This run uses the ASAP7 PDK with modified .lib files. The gates' delay, capacitance and power values were changed, so the results differ from those of the original ASAP7. The other PDK files (.lef, .gds, wire RC) are unchanged.

File: config.mk
export PLATFORM = asap7
export DESIGN_NAME = wb_master_arb_flat
export DESIGN_NICKNAME = d
export VERILOG_FILES = /design/src/rtl/wb_master_arb_if.sv /design/src/rtl/wb_master_arb.sv /design/src/flat_wrapper.sv
export SDC_FILE = /design/constraint.sdc
export NUM_CORES = 1
export LEC_CHECK = 0
export CAP_MARGIN = 20
export CORE_AREA = 1 1 10 10.2
export CORNER = WC
export DETAILED_ROUTE_END_ITERATION = 12
export DIE_AREA = 0 0 11 11.2
export DONT_BUFFER_PORTS = 1
export PLACE_DENSITY = 0.65
export SLEW_MARGIN = 20
export SYNTH_ARGS = -nofsm -noshare
export SYNTH_HDL_FRONTEND = slang
export SYNTH_SLANG_ARGS = --single-unit
export WC_NLDM_LIB_FILES = /design/modified/asap7sc7p5t_AO_RVT_SS_nldm_211120.lib /design/modified/asap7sc7p5t_INVBUF_RVT_SS_nldm_220122.lib /design/modified/asap7sc7p5t_OA_RVT_SS_nldm_211120.lib /design/modified/asap7sc7p5t_SIMPLE_RVT_SS_nldm_211120.lib /design/modified/asap7sc7p5t_SEQ_RVT_SS_nldm_220123.lib
File: constraint.sdc
# times in ps, capacitances in fF
create_clock -name clk_i -period 579 [get_ports clk_i]
set_clock_uncertainty 5 [all_clocks]
set_input_delay 115.8 -clock clk_i [delete_from_list [all_inputs] [get_ports clk_i]]
set_output_delay 115.8 -clock clk_i [all_outputs]
set_load 0.5 [all_outputs]
File: src/rtl/wb_master_arb_if.sv
// Purpose: one Wishbone master-to-slave link (request fields plus read data and ack).
// Latency: pure wiring, no storage.
// Backpressure: stb is held by the master until ack; the slave stalls by withholding ack.
// Signals: wdat/adr/sel/we/stb flow master->slave; rdat/ack flow slave->master.
interface wb_master_arb_if #(
    parameter int DW = 32,
    parameter int AW = 32,
    parameter int SW = 4
);
    logic [DW-1:0] wdat;
    logic [AW-1:0] adr;
    logic [SW-1:0] sel;
    logic          we;
    logic          stb;
    logic [DW-1:0] rdat;
    logic          ack;

    modport master (output wdat, adr, sel, we, stb, input rdat, ack);
    modport slave  (input wdat, adr, sel, we, stb, output rdat, ack);
endinterface

File: src/rtl/wb_master_arb.sv
// Purpose: round-robin arbiter giving two Wishbone masters (m0 CPU, m1 DMA/debug) one shared
//          slave port, with a watchdog that force-terminates transfers no slave acknowledges.
// Latency: grant one cycle after stb is seen in IDLE; ack/read data pass through combinationally.
// Backpressure: the losing master is stalled (ack=0) until the winner finishes; one IDLE cycle
//          separates consecutive grants.
// Ports: clk_i/rst_i (sync, active-high); m0/m1 master links (slave modport); s shared bus
//        (master modport); gnt_o one-hot grant; last_o last served master; timeout_o one-cycle
//        pulse on forced termination; err_src_o sticky per-master timeout flags.
module wb_master_arb #(
    parameter int              DW       = 32,
    parameter int              AW       = 32,
    parameter int              SW       = 4,
    parameter int              TIMEOUT  = 255,
    parameter int              CW       = 8,
    parameter logic [DW-1:0]   ERR_DATA = 32'hDEAD_BEEF
) (
    input  logic               clk_i,
    input  logic               rst_i,
    wb_master_arb_if.slave     m0,
    wb_master_arb_if.slave     m1,
    wb_master_arb_if.master    s,
    output logic [1:0]         gnt_o,
    output logic               last_o,
    output logic               timeout_o,
    output logic [1:0]         err_src_o
);

    typedef enum logic [1:0] {IDLE, BUSY, TERM} state_t;

    localparam logic [CW-1:0] WD_LAST = CW'(TIMEOUT - 1);

    state_t        state_q, state_d;
    logic          gnt_q, gnt_d;      // granted master index, valid outside IDLE
    logic          last_d;
    logic [CW-1:0] wdog_q, wdog_d;
    logic [1:0]    err_d;
    logic          gstb;

    // The mux select is the registered grant, so the other master's stb can never
    // steer the shared bus mid-transfer.
    assign gstb = gnt_q ? m1.stb : m0.stb;

    always_comb begin
        state_d   = state_q;
        gnt_d     = gnt_q;
        last_d    = last_o;
        wdog_d    = wdog_q;
        err_d     = err_src_o;
        gnt_o     = 2'b00;
        timeout_o = 1'b0;
        s.wdat    = '0;
        s.adr     = '0;
        s.sel     = '0;
        s.we      = 1'b0;
        s.stb     = 1'b0;
        m0.ack    = 1'b0;
        m0.rdat   = '0;
        m1.ack    = 1'b0;
        m1.rdat   = '0;

        if (state_q != IDLE) begin
            gnt_o = gnt_q ? 2'b10 : 2'b01;
        end

        case (state_q)
            IDLE: begin
                wdog_d = '0;
                if (m0.stb || m1.stb) begin
                    state_d = BUSY;
                    // On a tie the master not served last wins.
                    gnt_d = (m0.stb && m1.stb) ? ~last_o : m1.stb;
                end
            end
            BUSY: begin
                s.wdat = gnt_q ? m1.wdat : m0.wdat;
                s.adr  = gnt_q ? m1.adr  : m0.adr;
                s.sel  = gnt_q ? m1.sel  : m0.sel;
                s.we   = gnt_q ? m1.we   : m0.we;
                s.stb  = gstb;
                if (gnt_q) begin
                    m1.ack  = s.ack;
                    m1.rdat = s.rdat;
                end else begin
                    m0.ack  = s.ack;
                    m0.rdat = s.rdat;
                end
                wdog_d = wdog_q + 1'b1;
                // Ack outranks both abort and watchdog expiry.
                if (s.ack) begin
                    last_d  = gnt_q;
                    state_d = IDLE;
                end else if (!gstb) begin
                    state_d = IDLE;
                end else if (wdog_q == WD_LAST) begin
                    state_d = TERM;
                end
            end
            TERM: begin
                // Bus request already withdrawn; the master gets an error-data ack.
                timeout_o = 1'b1;
                if (gnt_q) begin
                    m1.ack  = 1'b1;
                    m1.rdat = ERR_DATA;
                end else begin
                    m0.ack  = 1'b1;
                    m0.rdat = ERR_DATA;
                end
                wdog_d        = '0;
                err_d[gnt_q]  = 1'b1;
                last_d        = gnt_q;
                state_d       = IDLE;
            end
            default: state_d = IDLE;
        endcase
    end

    always_ff @(posedge clk_i) begin
        if (rst_i) begin
            state_q   <= IDLE;
            gnt_q     <= 1'b0;
            last_o    <= 1'b1;
            wdog_q    <= '0;
            err_src_o <= 2'b00;
        end else begin
            state_q   <= state_d;
            gnt_q     <= gnt_d;
            last_o    <= last_d;
            wdog_q    <= wdog_d;
            err_src_o <= err_d;
        end
    end

endmodule

File: src/flat_wrapper.sv
// flat-port wrapper written by rule: the top's interface ports become plain ports
module wb_master_arb_flat 
#(
    parameter int              DW       = 32,
    parameter int              AW       = 32,
    parameter int              SW       = 4,
    parameter int              TIMEOUT  = 255,
    parameter int              CW       = 8,
    parameter logic [DW-1:0]   ERR_DATA = 32'hDEAD_BEEF
)
  (clk_i, rst_i, gnt_o, last_o, timeout_o, err_src_o, m0_wdat, m0_adr, m0_sel, m0_we, m0_stb, m0_rdat, m0_ack, m1_wdat, m1_adr, m1_sel, m1_we, m1_stb, m1_rdat, m1_ack, s_wdat, s_adr, s_sel, s_we, s_stb, s_rdat, s_ack);
  wb_master_arb_if #(.DW(DW), .AW(AW), .SW(SW)) m0_i ();
  wb_master_arb_if #(.DW(DW), .AW(AW), .SW(SW)) m1_i ();
  wb_master_arb_if #(.DW(DW), .AW(AW), .SW(SW)) s_i ();
  input  logic clk_i;
  input  logic rst_i;
  output logic [1:0] gnt_o;
  output logic last_o;
  output logic timeout_o;
  output logic [1:0] err_src_o;
  input wire logic [$bits(m0_i.wdat)-1:0] m0_wdat;
  input wire logic [$bits(m0_i.adr)-1:0] m0_adr;
  input wire logic [$bits(m0_i.sel)-1:0] m0_sel;
  input wire logic [$bits(m0_i.we)-1:0] m0_we;
  input wire logic [$bits(m0_i.stb)-1:0] m0_stb;
  output wire logic [$bits(m0_i.rdat)-1:0] m0_rdat;
  output wire logic [$bits(m0_i.ack)-1:0] m0_ack;
  input wire logic [$bits(m1_i.wdat)-1:0] m1_wdat;
  input wire logic [$bits(m1_i.adr)-1:0] m1_adr;
  input wire logic [$bits(m1_i.sel)-1:0] m1_sel;
  input wire logic [$bits(m1_i.we)-1:0] m1_we;
  input wire logic [$bits(m1_i.stb)-1:0] m1_stb;
  output wire logic [$bits(m1_i.rdat)-1:0] m1_rdat;
  output wire logic [$bits(m1_i.ack)-1:0] m1_ack;
  output wire logic [$bits(s_i.wdat)-1:0] s_wdat;
  output wire logic [$bits(s_i.adr)-1:0] s_adr;
  output wire logic [$bits(s_i.sel)-1:0] s_sel;
  output wire logic [$bits(s_i.we)-1:0] s_we;
  output wire logic [$bits(s_i.stb)-1:0] s_stb;
  input wire logic [$bits(s_i.rdat)-1:0] s_rdat;
  input wire logic [$bits(s_i.ack)-1:0] s_ack;
  assign m0_i.wdat = m0_wdat;
  assign m0_i.adr = m0_adr;
  assign m0_i.sel = m0_sel;
  assign m0_i.we = m0_we;
  assign m0_i.stb = m0_stb;
  assign m0_rdat = m0_i.rdat;
  assign m0_ack = m0_i.ack;
  assign m1_i.wdat = m1_wdat;
  assign m1_i.adr = m1_adr;
  assign m1_i.sel = m1_sel;
  assign m1_i.we = m1_we;
  assign m1_i.stb = m1_stb;
  assign m1_rdat = m1_i.rdat;
  assign m1_ack = m1_i.ack;
  assign s_wdat = s_i.wdat;
  assign s_adr = s_i.adr;
  assign s_sel = s_i.sel;
  assign s_we = s_i.we;
  assign s_stb = s_i.stb;
  assign s_i.rdat = s_rdat;
  assign s_i.ack = s_ack;
  wb_master_arb #(.DW(DW), .AW(AW), .SW(SW), .TIMEOUT(TIMEOUT), .CW(CW), .ERR_DATA(ERR_DATA)) u_core (.clk_i(clk_i), .rst_i(rst_i), .m0(m0_i), .m1(m1_i), .s(s_i), .gnt_o(gnt_o), .last_o(last_o), .timeout_o(timeout_o), .err_src_o(err_src_o));
endmodule
File: asap7_excerpts/config.mk
# Excerpt of asap7/config.mk
# A value set with ?= is a default, which the design's own settings replace.
export DONT_USE_CELLS          = *x1p*_ASAP7* *xp*_ASAP7*
export DONT_USE_CELLS          += SDF* ICG*
export IO_PLACER_H             ?= M4
export IO_PLACER_V             ?= M5
export MIN_ROUTING_LAYER       ?= M2
export MIN_CLK_ROUTING_LAYER   ?= M4
export MAX_ROUTING_LAYER       ?= M7
File: asap7_excerpts/tech.lef
# Excerpt of asap7/lef/asap7_tech_1x_201209.lef
LAYER M1
  TYPE ROUTING ;
  DIRECTION VERTICAL ;
  PITCH 0.036 ;
  WIDTH 0.018 ;
END M1
LAYER M2
  TYPE ROUTING ;
  DIRECTION HORIZONTAL ;
  WIDTH 0.018 ;
  PITCH 0.045 0.036 ;
END M2
LAYER M3
  TYPE ROUTING ;
  DIRECTION VERTICAL ;
  PITCH 0.036 ;
  WIDTH 0.018 ;
END M3
LAYER M4
  TYPE ROUTING ;
  DIRECTION HORIZONTAL ;
  PITCH 0.048 ;
  WIDTH 0.024 ;
END M4
LAYER M5
  TYPE ROUTING ;
  DIRECTION VERTICAL ;
  PITCH 0.048 ;
  WIDTH 0.024 ;
END M5
LAYER M6
  TYPE ROUTING ;
  DIRECTION HORIZONTAL ;
  PITCH 0.064 ;
  WIDTH 0.032 ;
END M6
LAYER M7
  TYPE ROUTING ;
  DIRECTION VERTICAL ;
  PITCH 0.064 ;
  WIDTH 0.032 ;
  TYPE ROUTING ;
  DIRECTION VERTICAL ;
END M7
# Excerpt of asap7/lef/asap7sc7p5t_28_R_1x_220121a.lef
SITE asap7sc7p5t
  CLASS CORE ;
  SIZE 0.054 BY 0.270 ;
END asap7sc7p5t
File: asap7_excerpts/setRC.tcl
# Excerpt of asap7/setRC.tcl
# kohm/um and fF/um, for estimates until the routed wires are extracted.
set_layer_rc -layer M2 -resistance 4.62311E-02 -capacitance 1.84542E-01
set_layer_rc -layer M3 -resistance 3.63251E-02 -capacitance 1.53955E-01
set_layer_rc -layer M4 -resistance 2.03083E-02 -capacitance 1.89434E-01
set_layer_rc -layer M5 -resistance 1.93005E-02 -capacitance 1.71593E-01
set_layer_rc -layer M6 -resistance 1.18619E-02 -capacitance 1.76146E-01
set_layer_rc -layer M7 -resistance 1.25311E-02 -capacitance 1.47030E-01
set_wire_rc -signal -resistance 3.23151E-02 -capacitance 1.73323E-01
set_wire_rc -clock -resistance 5.13971E-02 -capacitance 1.44549E-01
File: asap7_excerpts/modified/cells.lib
/* modified .lib: these are not the original PDK's values */
/* An excerpt, not the whole library; the values are the modified ones that the flow read. It holds,
   for a selection of cell families, the type with the most total area after synthesis (run 1). Some
   cells of the worst setup path after layout (run 1) are included. Some of that path's arcs have
   their delay table, with only the index points near the path's slews and loads. The other tables
   are samples, cut to their first index points. All files have the units and conditions of the
   first. Everything else is left out. */
/* /design/modified/asap7sc7p5t_AO_RVT_SS_nldm_211120.lib (modified) */
library (asap7sc7p5t_AO_RVT_SS_nldm_211120) {
  delay_model : table_lookup;
  capacitive_load_unit (1,ff);
  leakage_power_unit : "1pW";
  time_unit : "1ps";
  voltage_unit : "1V";
  input_threshold_pct_fall : 50;
  input_threshold_pct_rise : 50;
  nom_voltage : 0.63;
  output_threshold_pct_fall : 50;
  output_threshold_pct_rise : 50;
  slew_lower_threshold_pct_fall : 10;
  slew_lower_threshold_pct_rise : 10;
  slew_upper_threshold_pct_fall : 90;
  slew_upper_threshold_pct_rise : 90;
  lu_table_template (delay_template_7x7_x1) {
    variable_1 : input_net_transition;
    variable_2 : total_output_net_capacitance;
  }
  power_lut_template (power_template_7x7_x1) {
    variable_1 : input_transition_time;
    variable_2 : total_output_net_capacitance;
  }
  cell (AO22x1_ASAP7_75t_R) {
    area : 0.13122;
    leakage_power () {
      value : 709.756;
    }
    pin (Y) {
      direction : output;
      function : "(A1 * A2) + (B1 * B2)";
      max_capacitance : 46.08;
      timing () {
        related_pin : "A1";
        timing_sense : positive_unate;
        timing_type : combinational;
        cell_rise (delay_template_7x7_x1) {
          index_1 ("5, 10");
          index_2 ("0.72, 1.44, 2.88");
          values ( \
            "45.9993, 54.5668, 69.6675", \
            "48.0464, 56.6132, 71.7096" \
          );
        }
      }
      internal_power () {
        related_pin : "B2";
        when : "(!A1 * !A2 * B1)";
        rise_power (power_template_7x7_x1) {
          index_1 ("5, 10, 20");
          index_2 ("0.72, 1.44, 2.88");
          values ( \
            "0.0529488, 0.0549239, 0.0566337", \
            "0.0519487, 0.0538029, 0.0555404", \
            "0.050214, 0.0518051, 0.0535368" \
          );
        }
      }
    }
    pin (A1) {
      direction : input;
      capacitance : 0.437743;
    }
    pin (A2) {
      direction : input;
      capacitance : 0.479656;
    }
    pin (B1) {
      direction : input;
      capacitance : 0.465961;
    }
    pin (B2) {
      direction : input;
      capacitance : 0.49818;
    }
  }
}
/* /design/modified/asap7sc7p5t_INVBUF_RVT_SS_nldm_220122.lib (modified) */
library (asap7sc7p5t_INVBUF_RVT_SS_nldm_211120) {
  lu_table_template (delay_template_7x7_x1) {
    variable_1 : input_net_transition;
    variable_2 : total_output_net_capacitance;
  }
  cell (BUFx24_ASAP7_75t_R) {
    area : 0.4374;
    pin (Y) {
      direction : output;
      function : "A";
      max_capacitance : 1474.56;
      timing () {
        related_pin : "A";
        timing_sense : positive_unate;
        timing_type : combinational;
        cell_rise (delay_template_7x7_x1) {
          index_1 ("40, 80, 160");
          index_2 ("23.04, 46.08, 92.16");
          values ( \
            "67.0354, 78.4388, 98.9859", \
            "84.8517, 96.4324, 117.033", \
            "109.957, 122.033, 142.803" \
          );
        }
      }
    }
    pin (A) {
      direction : input;
      capacitance : 2.38236;
    }
  }
  cell (BUFx2_ASAP7_75t_R) {
    area : 0.0729;
    leakage_power () {
      value : 773.219;
    }
    pin (Y) {
      direction : output;
      function : "A";
      max_capacitance : 92.16;
    }
    pin (A) {
      direction : input;
      capacitance : 0.552085;
    }
  }
  cell (BUFx3_ASAP7_75t_R) {
    area : 0.08748;
    pin (Y) {
      direction : output;
      function : "A";
      max_capacitance : 92.16;
      timing () {
        related_pin : "A";
        timing_sense : positive_unate;
        timing_type : combinational;
        cell_rise (delay_template_7x7_x1) {
          index_1 ("20, 40");
          index_2 ("1.44, 2.88");
          values ( \
            "37.7289, 42.9192", \
            "47.0496, 52.2996" \
          );
        }
      }
    }
    pin (A) {
      direction : input;
      capacitance : 0.640601;
    }
  }
  cell (INVx1_ASAP7_75t_R) {
    area : 0.04374;
    leakage_power () {
      value : 374.794;
    }
    pin (Y) {
      direction : output;
      function : "!A";
      max_capacitance : 46.08;
    }
    pin (A) {
      direction : input;
      capacitance : 0.677156;
    }
  }
  cell (INVx3_ASAP7_75t_R) {
    area : 0.0729;
    pin (Y) {
      direction : output;
      function : "!A";
      max_capacitance : 92.16;
      timing () {
        related_pin : "A";
        timing_sense : negative_unate;
        timing_type : combinational;
        cell_rise (delay_template_7x7_x1) {
          index_1 ("40, 80");
          index_2 ("2.88, 5.76");
          values ( \
            "23.7812, 32.4726", \
            "31.498, 43.7739" \
          );
        }
      }
    }
    pin (A) {
      direction : input;
      capacitance : 1.92134;
    }
  }
}
/* /design/modified/asap7sc7p5t_OA_RVT_SS_nldm_211120.lib (modified) */
library (asap7sc7p5t_OA_RVT_SS_nldm_211120) {
  lu_table_template (delay_template_7x7_x1) {
    variable_1 : input_net_transition;
    variable_2 : total_output_net_capacitance;
  }
  power_lut_template (power_template_7x7_x1) {
    variable_1 : input_transition_time;
    variable_2 : total_output_net_capacitance;
  }
  cell (OA21x2_ASAP7_75t_R) {
    area : 0.10206;
    leakage_power () {
      value : 1297.75;
    }
    pin (Y) {
      direction : output;
      function : "(A1 * B) + (A2 * B)";
      max_capacitance : 92.16;
      timing () {
        related_pin : "A1";
        timing_sense : positive_unate;
        timing_type : combinational;
        cell_rise (delay_template_7x7_x1) {
          index_1 ("5, 10");
          index_2 ("1.44, 2.88");
          values ( \
            "53.7512, 64.0791", \
            "56.4766, 66.8187" \
          );
        }
      }
      internal_power () {
        related_pin : "B";
        when : "(!A1 * A2)";
        rise_power (power_template_7x7_x1) {
          index_1 ("5, 10");
          index_2 ("1.44, 2.88");
          values ( \
            "0.105994, 0.11065", \
            "0.104511, 0.109003" \
          );
        }
      }
    }
    pin (A1) {
      direction : input;
      capacitance : 0.610476;
    }
    pin (A2) {
      direction : input;
      capacitance : 0.64608;
    }
    pin (B) {
      direction : input;
      capacitance : 0.632614;
    }
  }
}
/* /design/modified/asap7sc7p5t_SIMPLE_RVT_SS_nldm_211120.lib (modified) */
library (asap7sc7p5t_SIMPLE_RVT_SS_nldm_211120) {
  lu_table_template (delay_template_7x7_x1) {
    variable_1 : input_net_transition;
    variable_2 : total_output_net_capacitance;
  }
  cell (AND2x2_ASAP7_75t_R) {
    area : 0.08748;
    leakage_power () {
      value : 1422.83;
    }
    pin (Y) {
      direction : output;
      function : "(A * B)";
      max_capacitance : 92.16;
      timing () {
        related_pin : "B";
        timing_sense : positive_unate;
        timing_type : combinational;
        cell_rise (delay_template_7x7_x1) {
          index_1 ("40, 80");
          index_2 ("1.44, 2.88, 5.76");
          values ( \
            "74.002, 84.668, 103.555", \
            "91.4167, 102.398, 121.647" \
          );
        }
      }
    }
    pin (A) {
      direction : input;
      capacitance : 0.635444;
    }
    pin (B) {
      direction : input;
      capacitance : 0.696351;
    }
  }
  cell (AND3x4_ASAP7_75t_R) {
    area : 0.20412;
    pin (Y) {
      direction : output;
      function : "(A * B * C)";
      max_capacitance : 184.32;
      timing () {
        related_pin : "B";
        timing_sense : positive_unate;
        timing_type : combinational;
        cell_rise (delay_template_7x7_x1) {
          index_1 ("10, 20");
          index_2 ("2.88, 5.76");
          values ( \
            "76.5601, 88.9411", \
            "81.8308, 94.2295" \
          );
        }
      }
    }
    pin (A) {
      direction : input;
      capacitance : 1.3201;
    }
    pin (B) {
      direction : input;
      capacitance : 1.26045;
    }
    pin (C) {
      direction : input;
      capacitance : 1.30569;
    }
  }
  cell (NAND2x1_ASAP7_75t_R) {
    area : 0.08748;
    leakage_power () {
      value : 479.353;
    }
    pin (Y) {
      direction : output;
      function : "(!A) + (!B)";
      max_capacitance : 46.08;
      timing () {
        related_pin : "A";
        timing_sense : negative_unate;
        timing_type : combinational;
        cell_rise (delay_template_7x7_x1) {
          index_1 ("5, 10");
          index_2 ("0.72, 1.44");
          values ( \
            "21.1347, 27.8362", \
            "23.4562, 30.2152" \
          );
        }
      }
    }
    pin (A) {
      direction : input;
      capacitance : 1.25786;
    }
    pin (B) {
      direction : input;
      capacitance : 1.25724;
    }
  }
  cell (NOR2x1_ASAP7_75t_R) {
    area : 0.08748;
    leakage_power () {
      value : 635.689;
    }
    pin (Y) {
      direction : output;
      function : "(!A * !B)";
      max_capacitance : 46.08;
      timing () {
        related_pin : "A";
        timing_sense : negative_unate;
        timing_type : combinational;
        cell_rise (delay_template_7x7_x1) {
          index_1 ("5, 10, 20");
          index_2 ("0.72, 1.44");
          values ( \
            "22.8693, 30.4955", \
            "25.546, 33.2287", \
            "30.1796, 37.9198" \
          );
        }
      }
    }
    pin (A) {
      direction : input;
      capacitance : 1.24107;
    }
    pin (B) {
      direction : input;
      capacitance : 1.26146;
    }
  }
  cell (OR4x1_ASAP7_75t_R) {
    area : 0.10206;
    leakage_power () {
      value : 506.146;
    }
    pin (Y) {
      direction : output;
      function : "(A) + (B) + (C) + (D)";
      max_capacitance : 46.08;
      timing () {
        related_pin : "A";
        timing_sense : positive_unate;
        timing_type : combinational;
        cell_rise (delay_template_7x7_x1) {
          index_1 ("5, 10");
          index_2 ("0.72, 1.44");
          values ( \
            "22.2332, 27.8613", \
            "24.3945, 30.0236" \
          );
        }
      }
    }
    pin (A) {
      direction : input;
      capacitance : 0.847602;
    }
    pin (B) {
      direction : input;
      capacitance : 0.780116;
    }
    pin (C) {
      direction : input;
      capacitance : 0.773955;
    }
    pin (D) {
      direction : input;
      capacitance : 0.803167;
    }
  }
  cell (XOR2x2_ASAP7_75t_R) {
    area : 0.16038;
    leakage_power () {
      value : 1349.53;
    }
    pin (Y) {
      direction : output;
      function : "(A * !B) + (!A * B)";
      max_capacitance : 92.16;
      timing () {
        related_pin : "A";
        timing_sense : positive_unate;
        timing_type : combinational;
        when : "!B";
        cell_rise (delay_template_7x7_x1) {
          index_1 ("5, 10, 20");
          index_2 ("1.44, 2.88");
          values ( \
            "56.0461, 66.4054", \
            "58.5174, 68.8545", \
            "62.7746, 73.1114" \
          );
        }
      }
    }
    pin (A) {
      direction : input;
      capacitance : 0.8642;
    }
    pin (B) {
      direction : input;
      capacitance : 0.919179;
    }
  }
}
/* /design/modified/asap7sc7p5t_SEQ_RVT_SS_nldm_220123.lib (modified) */
library (asap7sc7p5t_SEQ_RVT_SS_nldm_220123) {
  lu_table_template (delay_template_7x7) {
    variable_1 : input_net_transition;
    variable_2 : total_output_net_capacitance;
  }
  power_lut_template (passive_power_template_7x1) {
    variable_1 : input_transition_time;
  }
  cell (DFFHQNx1_ASAP7_75t_R) {
    area : 0.2916;
    leakage_power () {
      value : 1322.26;
    }
    pin (QN) {
      direction : output;
      function : "IQN";
      max_capacitance : 46.08;
    }
    pin (CLK) {
      direction : input;
      capacitance : 0.527033;
      internal_power () {
        when : "(!D * !QN)";
        fall_power (passive_power_template_7x1) {
          index_1 ("5, 10, 20");
          values ( \
            "0.279807, 0.278503, 0.275963" \
          );
        }
      }
    }
    pin (D) {
      direction : input;
      capacitance : 0.619177;
    }
    ff (IQN,IQNN) {
      clocked_on : "CLK";
      next_state : "!D";
    }
  }
  cell (DFFHQNx3_ASAP7_75t_R) {
    area : 0.32076;
    pin (QN) {
      direction : output;
      function : "IQN";
      max_capacitance : 92.16;
      timing () {
        related_pin : "CLK";
        timing_sense : non_unate;
        timing_type : rising_edge;
        cell_fall (delay_template_7x7) {
          index_1 ("40, 80, 160");
          index_2 ("2.88, 5.76");
          values ( \
            "141.088, 155.517", \
            "153.482, 167.919", \
            "170.907, 185.339" \
          );
        }
      }
    }
    pin (CLK) {
      direction : input;
      capacitance : 0.528019;
    }
    pin (D) {
      direction : input;
      capacitance : 0.619547;
    }
    ff (IQN,IQNN) {
      clocked_on : "CLK";
      next_state : "!D";
    }
  }
}
The following results are with the modified .lib, not the original.
# After elaboration in Yosys (flattened, before gate mapping)
# Cells that the tools add are included.
# word_totals
ff_bits	14
latch_bits	0
ramBits	0
romBits	0
output_inout_bits	142
wordCells	63
mem_count	0
# op_classes
addsub	1
n_mul	0
div_mod_pow	0
n_lt_le_gt_ge	2
eq_ne	6
shifts	0
n_mux	36
n_bitwise	2
reduce_logical	11
# ops
op	n
$mux W32	8
$pmux W32 S2	2
$pmux W8 S2	1
$mux W1	12
$mux W2	6
$add A8 B1 Y8 const B	1
$eq A8 B8 Y1 const B	1
$mux W4	2
$pmux W1 S2	3
$reduce_and A2 Y1	3
$reduce_bool A2 Y1	3
$ne A4 B4 Y1 const B	1
$pmux W2 S2	1
$eq A2 B1 Y1 const B	1
$eq A2 B2 Y1 const B	1
$logic_and A1 B1 Y1	2
$logic_not A2 Y1	1
$lt A1 B2 Y1 const B	1
$ne A2 B1 Y1 const B	1
$ne A2 B2 Y1 const B	1
$or A2 B2 Y2	1
$reduce_or A2 Y1	1
$demux W1 S1	1
$ge A1 B1 Y1 const B	1
other kinds (2)	2

# Logic depth before layout (Yosys ltp)
# Gate-level depths: netlist (run 1).
# logic_depth
ltp_word	5
mapped_depth	6
mapped_depth_nobuf	4

# Worst setup path before layout (run 1)
# Ideal clock, no wire load.
# synth_timing
path_kind	register to output
startpoint	reg u_core.gnt_q
endpoint	out m1_rdat[14]
arrival_ps	485.3
required_time_ps	458.2
slack_ps	-27.1
stages_incl_launch_ff	6
path_buffers	2
path_cell_list	DFFHQNx1 INVx2 AND3x2 BUFx3 BUFx3 AND2x2
# synth_between
elab_chain_cells	2
# synth_lines
item	line_no	source
start: declaration	wb_master_arb.sv:33	logic gnt_q, gnt_d;
start signal: assignment	wb_master_arb.sv:126	gnt_q <= gnt_d;
$mux W32	wb_master_arb.sv:80	if (gnt_q) begin
$pmux W32 S2	wb_master_arb.sv:65	case (state_q)
end: declaration	flat_wrapper.sv:33	output wire logic [$bits(m1_i.rdat)-1:0] m1_rdat;
# Every way passes these cells.

# Worst setup path after layout (run 1)
# layout_timing
startpoint	reg u_core.state_q[0]
endpoint	out m1_rdat[4]
# layout_between
elab_chain_cells	2
elab_cells_between_ends	3
# layout_lines
item	line_no	source
start: declaration	wb_master_arb.sv:32	state_t state_q, state_d;
start signal: assignment	wb_master_arb.sv:125	state_q <= state_d;
$eq A2 B2 Y1 / $eq A2 B1 Y1 (equally long branches)	wb_master_arb.sv:65	
$pmux W32 S2 *	wb_master_arb.sv:65	
# Mark *: on every way between the ends. The rest lies on a longest branch, timed or not.

# Use of the excerpt's cells after synthesis (run 1)
# synth_cells_by_type
cell	n	area_um2
AO22x1	69	9.054
OA21x2	58	5.919
DFFHQNx1	14	4.082
AND2x2	25	2.187
BUFx2	15	1.094
INVx1	9	0.394
XOR2x2	2	0.321
OR4x1	3	0.306
BUFx3	3	0.262
NOR2x1	3	0.262
NAND2x1	2	0.175
types not in the excerpt (16)	38	4.272
all cells	241	28.329

# Cell delays on the worst setup path of the routed design (run 1)
# With extracted wires. A load is pins plus wire; the timer also models wire resistance, so a delay can differ from the table's value at that load.
# layout_launch
path_kind	register to output
launch_clk_at_ps	92.7
# layout_arcs
cell	arc	edge_in_out	input_wire_delay_ps	in_slew_ps	load_cap_fF	arc_delay_ps	out_arrival_ps
DFFHQNx3	CLK->QN	rise->fall	0.0	60.5	4.69	156.4	249.1
INVx3	A->Y	fall->rise	0.3	70.5	3.58	32.3	281.7
BUFx3	A->Y	rise->rise	0.2	39.6	1.35	46.5	328.4
AND3x4	B->Y	rise->rise	0.1	19.3	3.68	84.8	413.3
BUFx24	A->Y	rise->rise	0.2	48.2	27.59	69.4	483.0
AND2x2	B->Y	rise->rise	9.1	54.4	0.82	75.6	567.7
# layout_capture
arrival_ps	567.8
required_time_ps	458.2
slack_ps	-109.6

The following results are with the modified .lib, not the original.
==> results of run 1 <==
through the flow:
stage               total power [uW]  setup TNS, ps  cells
global route                    61.2         -15497    313
finish                          58.5         -13252    313
detailed placement              42.9           -805    300
global placement                42.7           -426    300
floorplan                       39.2           -322    241
CTS                             57.2         -13353    310
placed cells by master (no fill, tap or decap), types with 3 or more instances in the layout:
master and n:
DFFHQNx1 13, AND2x2 16, AO22x2 7, OA21x2 58, BUFx3 3, AND3x1 5
AND2x4 9, AO21x1 6, BUFx6f 9, BUFx12f 3, BUFx2 14, NOR2x1 3
OR4x1 3, AO22x1 62, INVx1 8, OAI21x1 4
registers in the layout (all words and copies together) (netlist names):
name,cells
u_core.last_o,1
u_core.wdog_q,8
u_core.err_src_o,2
u_core.state_q,2
u_core.gnt_q,1
worst max-delay path, stage by stage, from the launching register on:
cell,delay [ps]
DFFHQNx3,156
INVx3,32
BUFx3,47
AND3x4,85
BUFx24,69
AND2x2,76
area by class of cell:
| type | count | share of cell area [%] |
|---|---|---|
| Clock buffer | 4 | 1.02 |
| Inverter | 11 | 1.91 |
| Multi-Input combinational cell | 189 | 66.7 |
| Sequential cell | 14 | 12.5 |
| Tap cell | 66 | 5.87 |
| Timing Repair Buffer | 29 | 12.0 |
power breakdown:
group	leakage (uW)	switching, uW	internal (uW)
clock	0.00193	8.16	3.82
combinational	0.226	18.1	13.0
sequential	0.0159	0.783	14.4
total	0.244	27.0	31.2
what timing repair did:
item / in CTS / in global routing
pin swaps: 5 / 7
cloned: 4 / 1
resized for setup: 33 / 12
setup endpoints to repair: 138 / 138
setup buffers: 2 / 2
final timing paths:
kind / cells past startpoint / to / start
min reg2reg: 2 / u_core.wdog_q[5] / u_core.wdog_q[5]
max reg2reg: 8 / u_core.state_q[1] / u_core.gnt_q
max: 5 / m1_rdat[4] / u_core.state_q[0]
min: 1 / u_core.last_o / rst_i
metal layers:
metal,up-vias,global-route usage [%]
M1,929,-
M6,0,0
M4,189,13.0
M3,424,15.8
M7,-,0
M5,2,7.52
M2,1313,20.5
cells by family (layout without fill, tap and decap cells):
kind of cell / Yosys count / in the layout / synth area share (%)
compound gates: 140 / 140 / 57.6
xor+xnor: 2 / 2 / 1.13
buf+inv: 38 / 44 / 11.6
flops: 14 / 14 / 14.4
simple gates: 47 / 47 / 15.2
==> results.yml, run 1 <==
status:
  status: "finished, violations left"
  violations: "setup timing"
route:
  ant_nets: 0
  vias: 2857
  route.m4.wl_um: 306
  drc: 0
  drtIter0Drc: 71
  wl_per_cell_um: 4.02
  avgViaCountPerCell: 9.13
  drt-m2-wl_um: 358
  drtPass1Iterations: 3
  drt-total-wl_mm: 1.26
  wl_m3_um: 422
placement:
  pre_cts_ws_ps: -22.3
  hpwlAfterDp_mm: 1.07
  placed_cell_area_um2: 30.0
  gp_congestion: 0.573
  io_buffers: 0
global_routing:
  grt_first_pass_wirelength_mm: 1.66
  grt_max_degree: 50
  grt_overflow: 0
  grt_usage_pct: 11.2
  grt_pass1_vias: 2626
die:
  ioPinCount: 317
  row_count: 33
  die_area_um2: 123
  fp.dieH_um: 11.2
  coreArea_um2: 79.9
  dieWidth_um: 11
  initial_utilization_pct: 35.5
yosys:
  syn_inst: 241
  synth_top_area_cell: "AO22x1"
  synth.top_cells.by_count: "AO22x1 (69), OA21x2 (58), AND2x2 (25)"
  ys_types: 27
  netlist_area_um2: 28.3
  yosysMostFrequentCell: "AO22x1"
  async_reset_ff_share_pct: 0
  ys.flop_type: "DFFHQNx1"
  yosys_warnings: 1
  yosys.area.top_type_share_pct: 32.0
  mappedNetlistNets: 416
  seq_area_frac_synth_pct: 14.4
  synth_seq_cells: 14
  syn_avg_cell_area_um2: 0.118
  ys_top_cells_by_area: "AO22x1 (32%), OA21x2 (21%), DFFHQNx1 (14%)"
timing:
  tightestPinTransition_ps: 190
  fmax_mhz: 1450
  period_share_pct: 119
  post-route-min-period_ps: 689
  drv_slew: 0
  rsz0062_at_grt: "yes"
  setup_ws_ps: -110
  whs_ps: 19.4
  finalHoldViolCount: 0
  slew_headroom_pct: 40.5
  final-setup-viol-count: 138
setup_path:
  cp-start-kind: "flop"
  crit_type: "flop to output port"
  r2r_slack_ps: -19
  crit_fanout: 43
  end_kind: "output port"
  cp.required_ps: 458
  cp_data_arrival_time_ps: 568
layout:
  area.growth.synth_to_final_pct: 15.7
  n_fill_cell: 380
  seqCellArea_um2: 4.11
  final_nets: 423
  final_cell_area_um2: 32.8
  antenna_cells: 0
  multi_input_area_um2: 21.9
  finish.utilization_pct: 41.0
  drive_above_1_share_pct: 55.1
clocking:
  clock-root-buffer: "BUFx2"
  clk_latency_ps: 93
  cts_sinks: 14
  cts_hold_buffers: 0
  cts.clk_slew.worst_paths_ps: 60
  cts_tree: "built"
  cts_buffer_depth: 2
  cts-htree-levels: 1
  cts_inserted_buffers: 3
worst_hold_path:
  hold_class: "input port to flop"
power:
  cellLeakagePower_uw: 0.244
  cellPowerDensity_nw_per_um2: 1780
  ir_worst_vdd_v: 0.000503
run:
  cap_violations: 0
No activity file was read; power rests on OpenSTA's default activity.
==> run 2, diff against run 1 <==
--- a/config.mk
+++ b/config.mk
@@ -11,7 +11,7 @@
 export DETAILED_ROUTE_END_ITERATION = 12
 export DIE_AREA = 0 0 11 11.2
 export DONT_BUFFER_PORTS = 1
-export PLACE_DENSITY = 0.65
+export PLACE_DENSITY = 0.52
 export SLEW_MARGIN = 20
 export SYNTH_ARGS = -nofsm -noshare
 export SYNTH_HDL_FRONTEND = slang
The following results are with the modified .lib, not the original.
==> run 2 against run 1 <==
  * The flow still finishes with violations (setup timing)
  * Cell count is 4.8% higher
  * Sequential cell count stayed put
  * Largest cell class unchanged
  * Clock power hardly changed
==> results.yml, run 2 (synthesized netlist as in run 1, its figures left out) <==
timing:
  drv_slew: 0
  setup_ws_ps: -115
  final-setup-viol-count: 139
  period_share_pct: 120
  fmax_mhz: 1440
  rsz0062_at_grt: "yes"
  finalHoldViolCount: 0
  post-route-min-period_ps: 694
  tns_ps: -14291
  tightestPinTransition_ps: 99.9
  slew_headroom_pct: 68.8
route:
  drt-total-wl_mm: 1.23
  drtPass1Iterations: 3
  ant_nets: 0
  drc: 0
  avgViaCountPerCell: 8.75
  route.m4.wl_um: 256
  drt-m2-wl_um: 347
  vias: 2870
  drtIter0Drc: 61
  wl_m3_um: 438
  wl_per_cell_um: 3.74
power:
  cellLeakagePower_uw: 0.267
  cellPowerDensity_nw_per_um2: 1770
  ir_worst_vdd_v: 0.000662
  p_total_uw: 61.9
layout:
  n_fill_cell: 381
  final_common_cell: "OA21x2"
  layout_common_cells: "OA21x2 (58), AO22x1 (54), AND2x2 (22)"
  area.growth.synth_to_final_pct: 23.1
  drive_above_1_share_pct: 61.1
  final_nets: 438
  antenna_cells: 0
  seqCellArea_um2: 4.11
  regMostFlops: "u_core.wdog_q"
  multi_input_area_um2: 21.7
  largest_register_ffs: 8
  reg_top3: "u_core.wdog_q: 8 flops, u_core.err_src_o: 2 flops, u_core.state_q: 2 flops"
global_routing:
  grt_usage_pct: 10.8
  grt_pass1_vias: 2774
  grt_first_pass_wirelength_mm: 1.64
  grt_max_degree: 35
  grt_overflow: 0
setup_path:
  crit_start: "u_core.state_q[0]"
  crit_family: "flip-flops"
  worstReg2RegEnd: "u_core.gnt_q"
  r2r_slack_ps: -30
  cp.required_ps: 458
  crit_fanout: 11
  critical_path_buf_inv_count: 3
  crit_type: "flop to output port"
  end_kind: "output port"
  slowest_delay_ps: 151
  cp_data_arrival_time_ps: 574
  crit_chain: "INVx2 > AND3x4 > BUFx6f > BUFx12f > AO22x1"
  rr_startpoint: "u_core.state_q[0]"
  crit_slowest_cell: "DFFHQNx3"
  cp-start-kind: "flop"
  r2r_cells: 9
worst_hold_path:
  hold_class: "input port to flop"
  min_delay_path_depth: 1
  hp-start: "rst_i"
  worstHoldEndpoint: "u_core.last_o"
run:
  cap_violations: 0
clocking:
  cts_tree: "built"
  cts.clk_slew.worst_paths_ps: 63
  cts_inserted_buffers: 3
  clock-root-buffer: "BUFx2"
  clk_latency_ps: 96
  cts_sinks: 14
  cts_buffer_depth: 2
  cts-htree-levels: 1
status:
  status: "finished, violations left"
  violations: "setup timing"
placement:
  hpwlAfterDp_um: 969
  io_buffers: 0
  gp_congestion: 0.564
die:
  die_area_um2: 123
  fp.dieH_um: 11.2
  coreArea_um2: 79.9
  initial_utilization_pct: 35.5
  row_count: 33
  dieWidth_um: 11
  ioPinCount: 317
run 2: cell types whose count changed in the layout (fill, tap and decap cells not counted), sizes merged:
cell / delta
BUF: +15
run 2: how the worst max path moves through the flow:
| stage | cells past startpoint | to | slack, ps |
|---|---|---|---|
| after CTS | 6 | m1_rdat[23] | -114 |
| after floorplan | 6 | m1_rdat[10] | -10 |
| after global placement | 3 | m0_ack | -40 |
| after global routing | 4 | s_wdat[0] | -133 |
| final | 5 | s_wdat[12] | -115 |
| after detailed placement | 3 | m0_ack | -48 |
run 2: routing by layer:
metal  track usage (%)  vias to the layer above  part of all wire, %
M7                   0                        -                    0
M6                   0                        0                    0
M5                9.62                        0                   15
M4                9.06                      192                   21
M3                15.6                      402                   36
M2                20.4                     1317                   28
M1                   -                      959                    -
run 2: through the flow:
| stage | hold slack, ps | std cells | utilization (%) | instance area, um^2 | worst slack (ps) |
|---|---|---|---|---|---|
| 4_1_cts | 14.9 | 321 | 42.0 | 33.5 | -114 |
| 6_report | 15.9 | 328 | 43.6 | 34.9 | -115 |
| 2_1_floorplan | 131 | 241 | - | 28.6 | -9.86 |
| 3_3_place_gp | 132 | 300 | 37.7 | 30.1 | -40.4 |
| 5_1_grt | 10.2 | 328 | 43.6 | 34.9 | -133 |
| 3_5_place_dp | 132 | 300 | 37.7 | 30.1 | -47.5 |
run 2: power by group:
| part | switching, uW | internal (uW) | total [uW] |
|---|---|---|---|
| Sequential | 0.710 | 14.4 | 15.1 |
| Clock | 8.52 | 3.82 | 12.3 |
| Combinational | 19.1 | 15.1 | 34.4 |
| Total | 28.3 | 33.3 | 61.9 |
run 2: final cells by class:
type,instances,area share (%)
Multi-Input combinational cell,189,62.2
Timing Repair Buffer,44,17.8
Sequential cell,14,11.8
Tap cell,66,5.52
Inverter,11,1.76
Clock buffer,4,0.962
run 2: timing repair:
item | in CTS | in global routing
setup buffers | 11 | 5
pin swaps | 3 | 6
cloned | 6 | 2
hold buffers | 0 | 0
endpoints found under the setup margin | 140 | 148
resized for setup | 35 | 24
==> run 3, diff against run 2 <==
--- a/config.mk
+++ b/config.mk
@@ -16,4 +16,5 @@
 export SYNTH_ARGS = -nofsm -noshare
 export SYNTH_HDL_FRONTEND = slang
 export SYNTH_SLANG_ARGS = --single-unit
+export TNS_END_PERCENT = 5
 export WC_NLDM_LIB_FILES = /design/modified/asap7sc7p5t_AO_RVT_SS_nldm_211120.lib /design/modified/asap7sc7p5t_INVBUF_RVT_SS_nldm_220122.lib /design/modified/asap7sc7p5t_OA_RVT_SS_nldm_211120.lib /design/modified/asap7sc7p5t_SIMPLE_RVT_SS_nldm_211120.lib /design/modified/asap7sc7p5t_SEQ_RVT_SS_nldm_220123.lib
The following results are with the modified .lib, not the original.
==> run 3 against run 2 <==
  * The flow still finishes with violations (setup timing)
  * Final area down 9.8%
  * Sequential power is essentially flat
  * Global-route usage is 1.5 points lower
  * Critical path depth is 1 lower
  * First-iteration DRC count is 51% lower
  * Worst hold slack lost 0.91 ps
  * Clock power barely moved
  * Combinational power down 16%
  * Critical path type unchanged
==> results.yml, run 3 (synthesized netlist as in run 1, its figures left out) <==
setup_path:
  crit_chain: "INVx3 > AND3x2 > BUFx24 > AO22x2"
  crit_slowest_cell: "DFFHQNx3"
  cp_data_arrival_time_ps: 570
  slowest_delay_ps: 155
  crit_fanout: 77
  cp.required_ps: 458
  cp-start-kind: "flop"
  end_kind: "output port"
  r2r_cells: 4
  crit_type: "flop to output port"
global_routing:
  grt_usage_pct: 9.25
  grt_pass1_vias: 2608
  grt_max_degree: 78
  grt_first_pass_wirelength_mm: 1.43
  grt_overflow: 0
timing:
  fmax_mhz: 1450
  finalHoldViolCount: 0
  slew_headroom_pct: 25.0
  drv_slew: 0
  final-setup-viol-count: 138
  post-route-min-period_ps: 691
  tightestPinTransition_ps: 240
  period_share_pct: 119
  rsz0062_at_grt: "yes"
  setup_ws_ps: -112
clocking:
  clock-root-buffer: "BUFx2"
  cts_buffer_depth: 2
  clk_latency_ps: 95
  cts_inserted_buffers: 3
  cts-htree-levels: 1
  postCtsSetupRepairBufs: 0
  cts_hold_buffers: 0
  cts_sinks: 14
  cts_tree: "built"
  cts.clk_slew.worst_paths_ps: 67
worst_hold_path:
  min_delay_path_depth: 1
  hold_class: "input port to flop"
route:
  ant_nets: 0
  wl_per_cell_um: 3.47
  avgViaCountPerCell: 8.79
  drtPass1Iterations: 4
  drc: 0
  drt-total-wl_mm: 1.06
  vias: 2680
  drtIter0Drc: 30
placement:
  placed_cell_area_um2: 30.1
  io_buffers: 0
  gp_congestion: 0.553
  hpwlAfterDp_um: 922
  pre_cts_ws_ps: -18.0
layout:
  final_common_cell: "OA21x2"
  regMostFlops: "u_core.wdog_q"
  final_cell_area_um2: 31.4
  area.growth.synth_to_final_pct: 11.0
  antenna_cells: 0
  layout_common_cells: "OA21x2 (58), AO22x2 (45), AO22x1 (24)"
  reg_top3: "u_core.wdog_q: 8 flops, u_core.err_src_o: 2 flops, u_core.state_q: 2 flops"
  drive_above_1_share_pct: 69.5
  largest_register_ffs: 8
  final_nets: 415
status:
  violations: "setup timing"
  status: "finished, violations left"
die:
  row_count: 33
  ioPinCount: 317
  die_area_um2: 123
  initial_utilization_pct: 35.5
  dieWidth_um: 11
  fp.dieH_um: 11.2
  coreArea_um2: 79.9
power:
  cellLeakagePower_uw: 0.235
  ir_worst_vdd_v: 0.000424
  cellPowerDensity_nw_per_um2: 1790
run:
  cap_violations: 0
[run 3: where the power goes]
| group | internal (uW) | switching [uW] | total (uW) |
|---|---|---|---|
| sequential | 14.4 | 0.757 | 15.2 |
| clock | 3.82 | 8.33 | 12.1 |
| combinational | 12.2 | 16.5 | 29.0 |
| total | 30.4 | 25.6 | 56.3 |
[run 3: timing repair]
| action | 4_1_cts | 5_1_grt |
|---|---|---|
| endpoints found under the setup margin | 138 | 138 |
| resized for setup | 9 | 44 |
| pin swaps | 4 | 42 |
[run 3: final cells by class]
| cell class | instances | area [um^2] |
|---|---|---|
| clock buffer | 4 | 0.335 |
| fill | 373 | 48.4 |
| inverter | 11 | 0.627 |
| multi-input combinational | 189 | 21.9 |
| sequential | 14 | 4.11 |
| tap | 66 | 1.92 |
| timing repair buffer | 21 | 2.54 |
[run 3: metal layers]
| metal | vias up | wire (um) | global-route usage [%] |
|---|---|---|---|
| M4 | 190 | 226 | 9.12 |
| M1 | 913 | - | - |
| M6 | 0 | 0 | 0 |
| M5 | 0 | 177 | 8.28 |
| M2 | 1193 | 283 | 16.0 |
| M7 | - | 0 | 0 |
| M3 | 384 | 372 | 13.6 |
[run 3: final timing paths]
kind                      from          endpoint  slack [ps]
max          u_core.state_q[0]         s_wdat[9]        -112
max reg2reg  u_core.state_q[0]      u_core.gnt_q          37
min                      rst_i     u_core.last_o          15
min reg2reg   u_core.wdog_q[5]  u_core.wdog_q[5]         168
[run 3: stage by stage]
step	cells	util, %	setup TNS (ps)	hold WS, ps	total power (uW)
after global routing	305	39.4	-15933	9.39	59.2
after detailed placement	301	37.7	-602	132	42.7
after CTS	305	38.4	-13114	14.1	55.1
after floorplan	241	-	-440	131	39.2
after global placement	301	37.7	-475	133	42.8
final	305	39.4	-13521	15.0	56.3
[run 3: worst max-delay path: cells and delay by family, from the launching register on]
| kind | cells | cell delay [ps] |
|---|---|---|
| AO/OA/AOI/OAI | 1 | 81 |
| AND/OR/NAND/NOR | 1 | 100 |
| flip-flops | 1 | 155 |
| buffers and inverters | 2 | 108 |
